## src/rtl/smips_pkg.sv

```systemverilog
// Shared types and constants for the smips instruction-memory loader.
// Holds the loader state encoding and the big-endian byte packing helper.
package smips_pkg;

  typedef enum logic [2:0] {
    IDLE,
    HDR_HI,
    HDR_LO,
    DATA,
    WRITE,
    DONE,
    ERR
  } loader_state_t;

  localparam int BYTES_PER_WORD = 4;
  localparam int WORD_W         = 32;

  // The first byte received ends up in the most significant position.
  function automatic logic [WORD_W-1:0] pack_be(input logic [WORD_W-1:0] acc,
                                                input logic [7:0]        b);
    return {acc[WORD_W-9:0], b};
  endfunction

endpackage

```

## src/rtl/byte_packer.sv

```systemverilog
// Byte-to-word shift register with a modulo-4 byte counter; word_ready flags the 4th byte.
// Updates one cycle after each accepted byte; it has no flow control and shifts whenever shift_en is high.
module byte_packer
  import smips_pkg::*;
(
  input  logic              clk,
  input  logic              rst_n,
  input  logic              clr,
  input  logic              shift_en,
  input  logic [7:0]        in_byte,
  output logic [WORD_W-1:0] word,
  output logic              word_ready
);

  logic [1:0] byte_cnt;

  always_ff @(posedge clk) begin
    if (!rst_n) begin
      word     <= '0;
      byte_cnt <= '0;
    end else begin
      if (clr) begin
        byte_cnt <= '0;
      end else if (shift_en) begin
        byte_cnt <= byte_cnt + 2'd1;
      end
      if (shift_en) begin
        word <= pack_be(word, in_byte);
      end
    end
  end

  assign word_ready = shift_en && (byte_cnt == 2'(BYTES_PER_WORD - 1));

endmodule

```

## src/rtl/imem_loader.sv

```systemverilog
// Loads a length-prefixed big-endian byte stream into instruction memory while holding the CPU.
// A write is issued one cycle after a word's 4th byte; in_ready drops for that cycle, giving at most 4 bytes per 5 cycles.
module imem_loader
  import smips_pkg::*;
#(
  parameter int DEPTH_WORDS = 256,
  parameter int ADDR_W      = 32
) (
  input  logic              clk,
  input  logic              rst_n,
  input  logic              start,
  input  logic [7:0]        in_byte,
  input  logic              in_valid,
  output logic              in_ready,
  output logic              wr_en,
  output logic [ADDR_W-1:0] wr_addr,
  output logic [WORD_W-1:0] wr_data,
  output logic              cpu_hold,
  output logic              done,
  output logic              error
);

  localparam logic [16:0] DEPTH_LIM = 17'(DEPTH_WORDS);

  loader_state_t     state, state_nxt;
  logic [7:0]        hdr_hi;
  logic [15:0]       remaining;
  logic [16:0]       hdr_n;
  logic              xfer;
  logic              start_ok;
  logic              shift_en;
  logic              word_ready;
  logic [WORD_W-1:0] pack_word;

  assign xfer     = in_valid && in_ready;
  assign start_ok = start && ((state == IDLE) || (state == DONE) || (state == ERR));
  assign shift_en = xfer && (state == DATA);
  // Zero-extended so the capacity compare cannot overflow.
  assign hdr_n    = {1'b0, hdr_hi, in_byte};

  always_comb begin
    state_nxt = state;
    in_ready  = 1'b0;
    wr_en     = 1'b0;
    cpu_hold  = 1'b1;
    done      = 1'b0;
    error     = 1'b0;
    case (state)
      IDLE: begin
        if (start) state_nxt = HDR_HI;
      end
      HDR_HI: begin
        in_ready = 1'b1;
        if (xfer) state_nxt = HDR_LO;
      end
      HDR_LO: begin
        in_ready = 1'b1;
        if (xfer) begin
          if (hdr_n == 17'd0)          state_nxt = DONE;
          else if (hdr_n > DEPTH_LIM)  state_nxt = ERR;
          else                         state_nxt = DATA;
        end
      end
      DATA: begin
        in_ready = 1'b1;
        if (word_ready) state_nxt = WRITE;
      end
      WRITE: begin
        wr_en     = 1'b1;
        state_nxt = (remaining == 16'd1) ? DONE : DATA;
      end
      DONE: begin
        done     = 1'b1;
        cpu_hold = 1'b0;
        if (start) state_nxt = HDR_HI;
      end
      ERR: begin
        error = 1'b1;
        if (start) state_nxt = HDR_HI;
      end
      default: state_nxt = IDLE;
    endcase
  end

  always_ff @(posedge clk) begin
    if (!rst_n) begin
      state     <= IDLE;
      hdr_hi    <= '0;
      remaining <= '0;
      wr_addr   <= '0;
    end else begin
      state <= state_nxt;
      if (start_ok) begin
        wr_addr <= '0;
      end else if (state == WRITE) begin
        wr_addr <= wr_addr + ADDR_W'(BYTES_PER_WORD);
      end
      if ((state == HDR_HI) && xfer) begin
        hdr_hi <= in_byte;
      end
      if ((state == HDR_LO) && xfer) begin
        remaining <= hdr_n[15:0];
      end else if (state == WRITE) begin
        remaining <= remaining - 16'd1;
      end
    end
  end

  // The packer holds the word steady through WRITE since no byte is accepted then.
  byte_packer u_packer (
    .clk        (clk),
    .rst_n      (rst_n),
    .clr        (start_ok),
    .shift_en   (shift_en),
    .in_byte    (in_byte),
    .word       (pack_word),
    .word_ready (word_ready)
  );

  assign wr_data = pack_word;

endmodule
```

## config.mk

```make
export PLATFORM = ihp-sg13g2
export DESIGN_NAME = imem_loader
export DESIGN_NICKNAME = d
export VERILOG_FILES = /design/src/rtl/smips_pkg.sv /design/src/rtl/byte_packer.sv /design/src/rtl/imem_loader.sv
export SDC_FILE = /design/constraint.sdc
export NUM_CORES = 1
export LEC_CHECK = 0
export BUFFER_PORTS_ARGS = -buffer_cell sg13g2_buf_2
export CAP_MARGIN = 20
export CORE_ASPECT_RATIO = 1.25
export CORE_MARGIN = 20
export CORE_UTILIZATION = 52
export CTS_CLUSTER_SIZE = 7
export DETAILED_ROUTE_END_ITERATION = 10
export GPL_ROUTABILITY_DRIVEN = 1
export PLACE_DENSITY = 0.81
export RECOVER_POWER = 100
export SLEW_MARGIN = 20
export SYNTH_ARGS = -nofsm -noshare
export SYNTH_HDL_FRONTEND = slang
export SYNTH_HIERARCHICAL = 1
export SYNTH_SLANG_ARGS = --single-unit
```

## constraint.sdc

```tcl
create_clock -name clk -period 1.7 [get_ports clk]
set_input_delay 0.34 -clock clk [delete_from_list [all_inputs] [get_ports clk]]
set_output_delay 0.34 -clock clk [all_outputs]
set_load 0.02 [all_outputs]
```

Yosys cells after proc, flatten, opt, wreduce, memory -nomap -nowiden

Cells that the tools add are included.

Logic and storage cells: 53
Output and inout bits: 69
Bits of input ports: 12
Register bits after elaboration: 93

Equality and inequality tests: 12
Add/sub/neg operators: 3
Reductions and logical operators: 15
Multiplexer cells: 15
Bitwise operators: 1
Order comparisons: 1

Operators by type and width:

| cell                                                                    | number |
|---|---|
| 32-bit by 3-bit adder with 32-bit output, second input constant         | 1 |
| 16-bit two-way mux                                                      | 2 |
| 3-bit two-way mux                                                       | 7 |
| 17-bit logical NOT                                                      | 1 |
| 16-bit by 1-bit == test with 1-bit output, second input constant        | 1 |
| 16-bit by 9-bit > comparator with 1-bit output, second input constant   | 1 |
| 16-bit by 1-bit subtractor with 16-bit output, second input constant    | 1 |
| 3-bit case mux with 5 select lines                                      | 1 |
| 3-bit == test, second input constant                                    | 3 |
| 3-bit by 2-bit == test with 1-bit output, second input constant         | 2 |
| 1-bit logical AND                                                       | 6 |
| 3-bit OR reduction                                                      | 2 |
| 1-bit two-way mux                                                       | 5 |
| 2-bit by 1-bit inequality test with 1-bit output, second input constant | 2 |
| 2-bit inequality test, second input constant                            | 2 |
| 4-bit AND reduction                                                     | 1 |
| 3-bit by 1-bit == test with 1-bit output, second input constant         | 1 |
| 3-bit logical NOT                                                       | 1 |
| 2-bit by 1-bit adder with 2-bit output, second input constant           | 1 |
| 2-bit == test, second input constant                                    | 1 |
| 1-bit logical OR                                                        | 2 |
| 2-bit nonzero test                                                      | 1 |
| 2-bit OR reduction                                                      | 1 |
| 1-bit NOT                                                               | 1 |

Logic depth before layout (Yosys ltp)

Gate-level depths: netlist of run 1.

Depth in word-level cells: 8
Gate-level depth with buffers: 10
Gate-level depth less buffers: 8

Hierarchy

The synthesis of run 1 kept the hierarchy.

Modules (own cells, without submodules):

| module      | times used | area each (um^2) | cells each |
|---|---|---|---|
| imem_loader | 1          | 5,847.6          | 357 |
| byte_packer | 1          | 2,839.5          | 114 |

Least setup slack after synthesis of run 1

No wires, ideal clock.

Kind: register to register
Start: register state[0]
End: register state[0]
Setup slack: 93 ps
Buffers on the path: 2
Clock period less this slack: 1,607 ps
Library setup time: 120 ps
Arrival: 1,487 ps
Cell stages (with the launch flop): 11
Data required time: 1,580 ps
Cells stage by stage: dfrbpq_1 > inv_1 > nor2_1 > and3_1 > buf_16 > buf_16 > and3_1 > nor2_1 > a221oi_1 > or2_1 > and4_1

Longest elaborated chain between the ends: 8
Elaborated cells on any way between the ends: 19
Those cells by class: 10 x eq/ne; 2 x mux; 7 x reduce/logical

Ends and longest elaborated chain:

| what                                                                   | RTL line                             | source |
|---|---|---|
| start: declaration                                                     | imem_loader.sv:25                    | `loader_state_t state, state_nxt;` |
| start signal: assignment                                               | imem_loader.sv:92                    | `state <= state_nxt;` |
| 3-bit by 2-bit == test with 1-bit output, or another cell as far along | imem_loader.sv:37, imem_loader.sv:48 |  |
| 3-bit OR reduction (no source line)                                    | -                                    |  |
| 1-bit two-way mux                                                      | imem_loader.sv:48                    | `case (state)` |
| 1-bit logical AND                                                      | imem_loader.sv:35                    | `assign xfer = in_valid && in_ready;` |
| 1-bit logical AND *                                                    | imem_loader.sv:37                    | `assign shift_en = xfer && (state == DATA);` |
| via shift_en                                                           | imem_loader.sv:31                    | `logic shift_en;` |
| 1-bit logical AND *                                                    | byte_packer.sv:33                    | `assign word_ready = shift_en && (byte_cnt == 2'(BYTES_PER_WORD - 1));` |
| via word_ready                                                         | imem_loader.sv:32                    | `logic word_ready;` |
| 2-bit by 1-bit inequality test with 1-bit output (no source line) *    | -                                    |  |
| 4-bit AND reduction (no source line) *                                 | -                                    |  |

The timed path passes the listed nets; every way through them passes the cells marked *.
A chain may end at the register's enable or synchronous reset.

Worst setup path in the final report of run 1

Start: register state[0]
End: output wr_en

Longest elaborated chain between the ends: 2

Ends and longest elaborated chain:

| what              | RTL line          | source |
|---|---|---|
| 3-bit == test     | imem_loader.sv:48 |  |
| 1-bit two-way mux | imem_loader.sv:48 |  |
| end: declaration  | imem_loader.sv:15 | `output logic wr_en,` |

Every way passes these cells.

==> impl_results.md, run 1 <==
- Compound-gate portion of the synthesized area: 5.51%
- Vias in the first global route: 3684
- GRT Total Usage: 7.75%
- XOR/XNOR share of the synthesized area: 6.35%
- Pin count of the biggest net entering global routing: 17
- Max transition margin: 82.6%
- RSZ-0062 raised after global routing: false
- Tap cells: 0
- Ratio of cells with drive above 1 in the final layout: 5.56%
- Drt total wl: 15800 um
- FP Rows: 37
- Library cells used by synthesis: 34
- Fin Setup TNS: 0 ns
- Crit path buffers/inverters: 2
- Post-Place Worst Slack: 0.219 ns
- Worst path setup slack after routing: 0.139 ns
- Critical-path cell list: nand2b_2 -> buf_1 -> nor2_2 -> buf_1
- Critical path data required time: 1.36 ns
- VDD IR-drop max: 0.0111 V
- Crit start category: flip-flop
- CP delay by family, top: simple AND/OR/NAND/NOR gates
- Pleak: 400 nW
- Ys Warns: 4
- Synth-to-Final Area Change: 20.2%
- Slowest CP cell: dfrbpq_1
- Clock latency on the worst-skew pair: 0.29 ns
- CTS clock-pin slew for the worst setup and hold paths: 0.03 ns
- Hold WC Path Type: primary input to flip-flop
- Remaining DRCs: 0
- Mapped cell area: 0.00869 mm^2
- Post_cts resized: 0
- Post-synth top flop: dfrbpq_1
- Pwr Total: 5.86 mW
- Die width: 156 um
- Status: finished, violations left
- DIE AREA: 0.0287 mm^2
- HPWL reported at the end of detailed placement: 12600 um
- Initial Util: 53.9%
- Cells after synthesis: 471
- Post-layout util: 64.8%
- I/O Buffers: 78
- Multiplexer share of the synthesized area: 7.21%
- Pre-Repair DR Iteration Count: 4
- Failing checks: max-fanout violations
- Max Cap Viol: 0
- Final nets: 675
- Via count: 3696
- Clock sink count: 91
- Ports: 81
- Element type at the critical path end: output port
- Initial antenna violation count: 0
- Final setup vio count: 0
- Final slew viol count: 0
- Simple-gate area share of the yosys netlist: 22.8%
- Post-CTS setup buffer count: 0
- Max-fanout violation count: 1
- Post-CTS Hold Buffers: 0
- ANT nets after route: 0
- Minimum period implied by the final worst setup slack: 1.56 ns
- Post-synthesis sequential area ratio: 51.3%
- Core area: 0.0161 mm^2
- CP Max Fanout: 8
- Clk_skew: 0.00693 ns
- Synthesized flop and latch total: 91
- Total gr overflow: 0
- Chip Height: 185 um
- Total clock buffers created by CTS: 17
- Peak per-stage delay on the critical path: 0.22 ns
- Fin crit share: 91.8%
- PD cells: 561 mW/mm^2
- Syn Area/Cell: 18.4 um^2
- Via density: 5.55
- CP arrival: 1.22 ns
- Diode count: 0
- Clock root buffer: buf_8
- F_max: 0.640 GHz
- Measured slew at the worst slew-check pin: 0.437 ns
- First-pass GRT wire length: 24800 um
- Main combinational cell family by area after synthesis: simple AND/OR/NAND/NOR gates
- Clock Tree Buf Depth: 2
- CTS tree: done
- Routed len/inst: 23.8 um
- Htree depth: 4
- Hold Vio Cnt, Final: 0
- CP most frequent cell: buf_1
- Setup CP Type: flip-flop to output port
- Final GP Congestion: 0.524
- Initial drt markers: 169
[metal layers]
layer,track usage [%],wire length (um)
Metal5,0,4
Metal4,0,401
Metal3,10.8,6350
Metal2,21.4,9070
[state kept, by name, indices dropped and copies added, names as in the netlist]
name	flops
u_packer/word	32
wr_addr	30
remaining	16
hdr_hi	8
state	3
u_packer/byte_cnt	2
[cell usage after synthesis, types with 2 or more instances]
cell / count / area share, %
dfrbpq_1: 91 / 51
nor2_1: 50 / 4.2
and2_1: 40 / 4.2
mux2_1: 29 / 6.1
xnor2_1: 27 / 4.5
a21oi_1: 24 / 2.5
nand2_1: 24 / 2.0
buf_1: 17 / 1.4
nor4_1: 16 / 2.0
nand3_1: 15 / 1.6
inv_1: 14 / 0.88
nand2b_1: 13 / 1.4
nor3_1: 12 / 1.3
o21ai_1: 12 / 1.3
xor2_1: 11 / 1.8
nand4_1: 8 / 1.0
and3_1: 7 / 1.0
a221oi_1: 6 / 1.0
a22oi_1: 6 / 0.75
buf_2: 6 / 0.63
nor4_2: 6 / 1.5
buf_16: 5 / 2.6
mux2_2: 5 / 1.1
or4_1: 5 / 0.84
nand3b_1: 4 / 0.58
or2_1: 4 / 0.42
buf_8: 3 / 0.81
nor2b_1: 3 / 0.31
and4_1: 2 / 0.33
tiehi: 2 / 0.17
[placed cells by master (no fill, tap or decap)]
master,netlist,routed
nor4_2,6,2
tielo,1,2
mux2_1,29,29
nand4_1,8,8
mux2_2,5,5
nor2_2,1,1
dfrbpq_1,91,91
buf_8,3,1
nor3_1,12,12
nand2b_2,1,1
xnor2_1,27,27
nand3_1,15,15
a21oi_1,24,24
and4_1,2,2
a22oi_1,6,6
nor2_1,50,50
nand3b_1,4,4
nor2b_1,3,3
nand2_1,24,24
xor2_1,11,11
inv_1,14,19
or4_1,5,5
buf_1,17,104
nand2b_1,13,13
or2_1,4,4
and2_1,40,40
a221oi_1,6,6
and3_1,7,7
buf_16,5,16
nor4_1,16,20
buf_2,6,11
tiehi,2,91
o21ai_1,12,12
[worst register-to-register path, stage by stage, from the launching register on]
cell	delay [ns]
dfrbpq_1	0.24
inv_1	0.13
nor2_1	0.09
and3_1	0.14
and3_1	0.11
nor2_1	0.03
a221oi_1	0.35
or2_1	0.16
and4_1	0.14
[cell type report]
cell class	instances	area, um^2
Tie cell	93	675
Clock buffer	17	749
Fill cell	849	5670
Clock inverter	5	27.2
Multi-Input combinational cell	331	3600
Sequential cell	91	4460
Inverter	14	76.2
Timing Repair Buffer	115	855
[worst paths after layout]
path / slack [ns] / cells after the start / endpoint / startpoint
max reg2reg: 0.19 / 8 / state[0] / state[0]
min: 0.26 / 3 / hdr_hi[6] / in_byte[6]
min reg2reg: 0.33 / 2 / hdr_hi[1] / hdr_hi[1]
max: 0.14 / 4 / wr_en / state[0]
[where the power goes]
part	internal, mW	switching, mW	total, mW
logic	0.276	0.416	0.692
clock network	1.41	0.627	2.04
registers	3.05	0.0658	3.12
total	4.75	1.11	5.86
[per-stage QoR]
| step | instance area, um^2 | instances | hold slack [ns] |
|---|---|---|---|
| finish | 10400 | 666 | 0.257 |
| global route | 10400 | 666 | 0.238 |
| CTS | 10600 | 666 | 0.249 |
| detailed placement | 9830 | 644 | 0.318 |
| global placement | 9830 | 644 | 0.300 |
| floorplan | 9340 | 561 | 0.287 |
[kinds of logic after synthesis]
family                 after synthesis
other                                3
AND/OR/NAND/NOR                    211
buffers and inverters               46
XOR/XNOR                            38
AO/OA/AOI/OAI                       48
multiplexers                        34
flip-flops                          91
(Power assumes the default switching activity.)
==> run 2, diff against run 1 <==
- CORE_ASPECT_RATIO: 1.25 -> default
- CORE_MARGIN: 20 -> default
==> run 2 against run 1 <==
Compared with the run above: the run still ends with max-fanout violations unresolved; final area down 2.7%; total power down 13%; clock power down 39%; first-iteration DRC count up 62%; global-route usage up 0.22 points; critical path depth up 5; die area down 6.0%; critical path type is now flip-flop to flip-flop; worst hold slack worse by 0.046 ns; combinational power up 1%; largest cell class unchanged; cell count up 0.75%; clock-buffer cell count unchanged.
==> impl_results.md, run 2 (synthesized netlist as in run 1, its figures left out) <==
- Synth-to-Final Area Change: 16.9% (was 20.2%)
- Drt total wl: 15100 um (was 15800 um)
- Slowest CP cell: dfrbpq_1 (unchanged)
- Fin crit share: 91.0% (was 91.8%)
- NetSw: 1.01 mW (was 1.11 mW)
- Clock root buffer: buf_4 (was buf_8)
- Total clock buffers created by CTS: 17 (unchanged)
- DIE AREA: 0.0270 mm^2 (was 0.0287 mm^2)
- Status: finished, violations left (unchanged)
- RSZ-0062 raised after global routing: false (unchanged)
- Clock power frac: 24.6% (was 34.9%)
- Initial antenna violation count: 0 (unchanged)
- Regs by FF count: u_packer/word: 32 flops, wr_addr: 30 flops, remaining: 16 flops (unchanged)
- Die width: 164 um (was 156 um)
- Final nets: 680 (was 675)
- Post_cts resized: 0 (unchanged)
- CTS clock-pin slew for the worst setup and hold paths: 0.03 ns (about the same)
- Worst r2r path cells: 9 (was 8)
- First-pass GRT wire length: 24600 um (was 24800 um)
- Chip Height: 164 um (was 185 um)
- Total gr overflow: 0 (unchanged)
- Hold Vio Cnt, Final: 0 (unchanged)
- Top routing layer used: Metal4 (was Metal5)
- Multi-input gate area: 0.00364 mm^2 (was 0.00360 mm^2)
- Htree depth: 4 (unchanged)
- P_int: 4.05 mW (was 4.75 mW)
- Via density: 5.58 (was 5.55)
- Vias in the first global route: 3812 (was 3684)
- F_max: 0.647 GHz (was 0.640 GHz)
- Pleak: 402 nW (was 400 nW)
- Peak per-stage delay on the critical path: 0.25 ns (was 0.22 ns)
- Clock sink count: 91 (unchanged)
- Pre-Repair DR Iteration Count: 4 (unchanged)
- CP arrival: 1.76 ns (was 1.22 ns)
- CTS tree: done (unchanged)
- Wire length on Metal3: 6400 um (was 6350 um)
- Via count: 3741 (was 3696)
- DR WL Metal4: 455 um (was 401 um)
- I/O Buffers: 78 (unchanged)
- Hold WC Path Type: primary input to flip-flop (unchanged)
- Routed len/inst: 22.6 um (was 23.8 um)
- PD cells: 499 mW/mm^2 (was 561 mW/mm^2)
- Filler instances: 855 (was 849)
- CP Max Fanout: 7 (was 8)
- Final setup vio count: 0 (unchanged)
- FP Rows: 33 (was 37)
- GRT Total Usage: 7.96% (was 7.75%)
- Metal2 WL: 8270 um (was 9070 um)
- Max Cap Viol: 0 (unchanged)
- Register area: 0.00446 mm^2 (unchanged)
- Max transition margin: 85.0% (was 82.6%)
- Cell area after layout: 0.0102 mm^2 (was 0.0104 mm^2)
- Most frequent cells in the layout: 107 x buf_1, 91 x dfrbpq_1, 91 x tiehi, 50 x nor2_1, 40 x and2_1 (was 104 x buf_1, 91 x dfrbpq_1, 91 x tiehi, 50 x nor2_1, 40 x and2_1)
- Hold Path Depth: 3 (unchanged)
- Initial drt markers: 274 (was 169)
- Comb pwr share: 13.8% (was 11.8%)
- Dpl cell area: 0.00984 mm^2 (was 0.00983 mm^2)
- Register share of total power: 61.6% (was 53.3%)
- Post-CTS Hold Buffers: 0 (unchanged)
- Fin Setup TNS: 0 ns (unchanged)
- Remaining DRCs: 0 (unchanged)
- Minimum period implied by the final worst setup slack: 1.55 ns (was 1.56 ns)
- Clock latency on the worst-skew pair: 0.34 ns (was 0.29 ns)
- Net Sw Frac: 20.0% (was 18.9%)
- HPWL reported at the end of detailed placement: 12000 um (was 12600 um)
- Initial Util: 54.1% (was 53.9%)
- Crit start category: flip-flop (unchanged)
- Critical-path cell list: inv_1 -> nor2_1 -> and3_1 -> and3_1 -> nor2_1 -> a221oi_1 -> buf_2 -> or2_1 -> and4_1 (was nand2b_2 -> buf_1 -> nor2_2 -> buf_1)
- Element type at the critical path end: flip-flop (was output port)
- Most flop-heavy register: u_packer/word (unchanged)
- Measured slew at the worst slew-check pin: 0.376 ns (was 0.437 ns)
- VDD IR-drop max: 0.00546 V (was 0.0111 V)
- Diode count: 0 (unchanged)
- Pin count of the biggest net entering global routing: 17 (unchanged)
- Final GP Congestion: 0.517 (was 0.524)
- Clock Tree Buf Depth: 2 (unchanged)
- Critical path data required time: 1.92 ns (was 1.36 ns)
- Ratio of cells with drive above 1 in the final layout: 6.26% (was 5.56%)
- ANT nets after route: 0 (unchanged)
- Ports: 81 (unchanged)
- Final slew viol count: 0 (unchanged)
- Most common library cell in the layout ignoring fill and taps: buf_1 (unchanged)
- Failing checks: max-fanout violations (unchanged)
- Clk_skew: 0.00671 ns (was 0.00693 ns)
- Setup CP Type: flip-flop to flip-flop (was flip-flop to output port)
- Core area: 0.0160 mm^2 (was 0.0161 mm^2)
- Max-fanout violation count: 1 (unchanged)
- Max FFs per register: 32 (unchanged)
- Tap cells: 0 (unchanged)
run 2: cell count changes in the layout (fill, tap and decap cells not counted), sizes merged:
cell,before,now
buf,132,137
run 2: path summary, 6_finish.rpt:
kind,slack [ns],from,to
max,0.15,state[0],state[0]
min,0.21,in_byte[5],hdr_hi[5]
max reg2reg,0.15,state[0],state[0]
min reg2reg,0.32,wr_addr[31],wr_addr[31]
run 2: final cells by class:
cell class,instances,area share (%)
Inverter,14,0.750
Sequential cell,91,43.9
Tie cell,93,6.64
Timing Repair Buffer,120,8.81
Clock inverter,5,0.268
Clock buffer,17,3.86
Multi-Input combinational cell,331,35.8
run 2: timing repair:
action,CTS,global route
setup endpoints to repair,0,3
setup buffers,0,4
hold endpoints to repair,0,0
run 2: per-layer routing:
| metal | GRT usage, % | vias up |
|---|---|---|
| Metal5 | 0 | - |
| Metal4 | 0 | 0 |
| Metal3 | 12.0 | 88 |
| Metal2 | 20.8 | 1663 |
| Metal1 | - | 1990 |
run 2: power groups by stage:
stage          Combinational (mW)  Sequential (mW)  Clock (mW)
3_5_place_dp                0.681             3.15           0
3_3_place_gp                0.657             3.15           0
6_report                    0.699             3.12        1.25
4_1_cts                     0.686             3.12        1.29
5_1_grt                     0.781             3.13        1.37
2_1_floorplan               0.575             3.13           0
run 2: critical path: cells and delay by family, from the launching register on:
family,cells,cell delay [ns]
simple gates,6,0.71
flops,1,0.25
compound gates,1,0.18
buf+inv,2,0.29
run 2: metrics by stage:
stage / setup slack [ns] / cells / hold WS, ns / utilization (%) / power, mW
final: 0.154 / 671 / 0.212 / 63.3 / 5.07
after global routing: 0.0400 / 671 / 0.199 / 63.3 / 5.28
after CTS: 0.0732 / 667 / 0.194 / 63.9 / 5.09
after detailed placement: 0.110 / 645 / 0.311 / 61.3 / 3.83
after global placement: 0.192 / 645 / 0.307 / 61.3 / 3.80
after floorplan: 0.0926 / 561 / 0.287 / - / 3.70
==> run 3, diff against run 2 <==
- CORE_UTILIZATION: 52 -> 55
- clock period: 1.7 -> 1.81 ns (I/O delays scaled with it)
==> run 3 against run 2 <==
Compared with the run above: the run still ends with max-fanout violations unresolved; cell count down 0.15%; critical endpoint is now u_packer/word[25]; sequential power down 6%; clock skew down 0.0043 ns; final area down 0.63%; non-clock buffer count down 1; wire length up 0.57%.
==> impl_results.md, run 3 (synthesized netlist as in run 1, its figures left out) <==
- Filler instances: 783 (was 855)
- Measured slew at the worst slew-check pin: 0.356 ns (was 0.376 ns)
- Total clock buffers created by CTS: 17 (unchanged)
- Routed len/inst: 22.7 um (was 22.6 um)
- Failing checks: max-fanout violations (unchanged)
- Via density: 5.52 (was 5.58)
- HPWL reported at the end of detailed placement: 12000 um (about the same)
- Final nets: 679 (was 680)
- Tap cells: 0 (unchanged)
- Drt total wl: 15200 um (was 15100 um)
- Die width: 161 um (was 164 um)
- CTS clock-pin slew for the worst setup and hold paths: 0.03 ns (about the same)
- Final GP Congestion: 0.498 (was 0.517)
- Critical path data required time: 2.04 ns (was 1.92 ns)
- Final std cells w/o fill: 670 (was 671)
- Ratio of cells with drive above 1 in the final layout: 5.37% (was 6.26%)
- CTS tree: done (unchanged)
- Pin count of the biggest net entering global routing: 17 (unchanged)
- Regs by FF count: u_packer/word: 32 flops, wr_addr: 30 flops, remaining: 16 flops (unchanged)
- VDD IR-drop max: 0.00854 V (was 0.00546 V)
- Worst r2r dst: u_packer/word[25] (was state[0])
- Synth-to-Final Area Change: 16.2% (was 16.9%)
- Worst r2r path cells: 7 (was 9)
- CP arrival: 1.90 ns (was 1.76 ns)
- Register area: 0.00446 mm^2 (unchanged)
- Chip Height: 161 um (was 164 um)
- Clock sink count: 91 (unchanged)
- Final slew viol count: 0 (unchanged)
- Reg2reg setup slack: 0.13 ns (was 0.15 ns)
- Pleak: 354 nW (was 402 nW)
- Fin Setup TNS: 0 ns (unchanged)
- First-pass GRT wire length: 24700 um (was 24600 um)
- Crit Reg-Reg Startpoint: state[0] (unchanged)
- Max transition margin: 85.8% (was 85.0%)
- Min-delay src: rst_n (was in_byte[5])
- Ports: 81 (unchanged)
- DIE AREA: 0.0258 mm^2 (was 0.0270 mm^2)
- I/O Buffers: 78 (unchanged)
- Hold endpoint: state[1] (was hdr_hi[5])
- F_max: 0.596 GHz (was 0.647 GHz)
- Post-CTS Hold Buffers: 0 (unchanged)
- Pre-Repair DR Iteration Count: 4 (unchanged)
- Clock latency on the worst-skew pair: 0.33 ns (was 0.34 ns)
- Most flop-heavy register: u_packer/word (unchanged)
- Crit start category: flip-flop (unchanged)
- CP Max Fanout: 8 (was 7)
- Multi-input gate area: 0.00358 mm^2 (was 0.00364 mm^2)
- Initial drt markers: 188 (was 274)
- Total gr overflow: 0 (unchanged)
- GRT Total Usage: 8.26% (was 7.96%)
- Remaining DRCs: 0 (unchanged)
- Final hold slack: 0.228 ns (was 0.212 ns)
- Clock root buffer: buf_4 (unchanged)
- Initial Util: 57.3% (was 54.1%)
- Via count: 3698 (was 3741)
- Hold WC Path Type: primary input to flip-flop (unchanged)
- FP Rows: 32 (was 33)
- Initial antenna violation count: 0 (unchanged)
- Most common library cell in the layout ignoring fill and taps: buf_1 (unchanged)
- Clock Tree Buf Depth: 2 (unchanged)
- Placed Cells: 645 (unchanged)
- Minimum period implied by the final worst setup slack: 1.68 ns (was 1.55 ns)
- ANT nets after route: 0 (unchanged)
- Max FFs per register: 32 (unchanged)
- Max Cap Viol: 0 (unchanged)
- Dpl cell area: 0.00984 mm^2 (about the same)
- Final setup vio count: 0 (unchanged)
- Vias in the first global route: 3747 (was 3812)
- Pwr Total: 4.75 mW (was 5.07 mW)
- Element type at the critical path end: flip-flop (unchanged)
- Status: finished, violations left (unchanged)
- PD cells: 470 mW/mm^2 (was 499 mW/mm^2)
- RSZ-0062 raised after global routing: false (unchanged)
- Diode count: 0 (unchanged)
- Most frequent cells in the layout: 107 x buf_1, 91 x dfrbpq_1, 91 x tiehi, 50 x nor2_1, 40 x and2_1 (unchanged)
- Cell area after layout: 0.0101 mm^2 (was 0.0102 mm^2)
- Htree depth: 4 (unchanged)
- Setup CP Type: flip-flop to flip-flop (unchanged)
- Clk_skew: 0.00238 ns (was 0.00671 ns)
- Core area: 0.0152 mm^2 (was 0.0160 mm^2)
- Hold Vio Cnt, Final: 0 (unchanged)
- Max-fanout violation count: 1 (unchanged)
- Hold Path Depth: 3 (unchanged)
- Fin crit share: 92.8% (was 91.0%)
run 3: cell types whose count changed in the layout (fill, tap and decap cells not counted), sizes merged:
cell and change:
buf -1
run 3: per-stage QoR:
step,util (%),setup slack (ns)
3_3_place_gp,64.9,0.255
2_1_floorplan,-,0.203
4_1_cts,67.7,0.0728
5_1_grt,66.6,0.00219
6_report,66.6,0.131
3_5_place_dp,64.9,0.170
run 3: routing by layer:
layer | vias up | wire length [um] | track usage, %
Metal1 | 1986 | - | -
Metal2 | 1644 | 8370 | 22.0
Metal3 | 68 | 6470 | 12.1
Metal4 | 0 | 382 | 0.105
Metal5 | - | 0 | 0
run 3: critical path: stages, from the launching register on:
cell,delay [ns]
dfrbpq_1,0.25
inv_1,0.13
nor2_1,0.18
and3_1,0.25
buf_1,0.22
buf_1,0.25
mux2_1,0.22
and2_1,0.08
run 3: final cells by class:
cell class / count / area share, %
clock buffer: 17 / 3.88
clock inverter: 5 / 0.270
tie: 93 / 6.69
timing repair buffer: 119 / 8.77
sequential: 91 / 44.2
inverter: 14 / 0.755
multi-input combinational: 331 / 35.5
run 3: what timing repair did:
item / CTS / global route
endpoints found under the setup margin: 0 / 1
resized for setup: 0 / 0
setup buffers: 0 / 3
run 3: how the worst max path moves through the flow:
stage,to,cells past startpoint,from
after global placement,u_packer/word[10],7,state[0]
final,u_packer/word[25],7,state[0]
after CTS,wr_en,5,state[2]
after detailed placement,u_packer/word[25],7,state[0]
after floorplan,state[0],10,state[0]
after global routing,u_packer/word[25],7,state[0]
run 3: where the power goes:
group / switching, mW / internal [mW] / total (mW)
logic: 0.378 / 0.263 / 0.641
registers: 0.0672 / 2.86 / 2.93
clock network: 0.500 / 0.675 / 1.18
total: 0.945 / 3.80 / 4.75
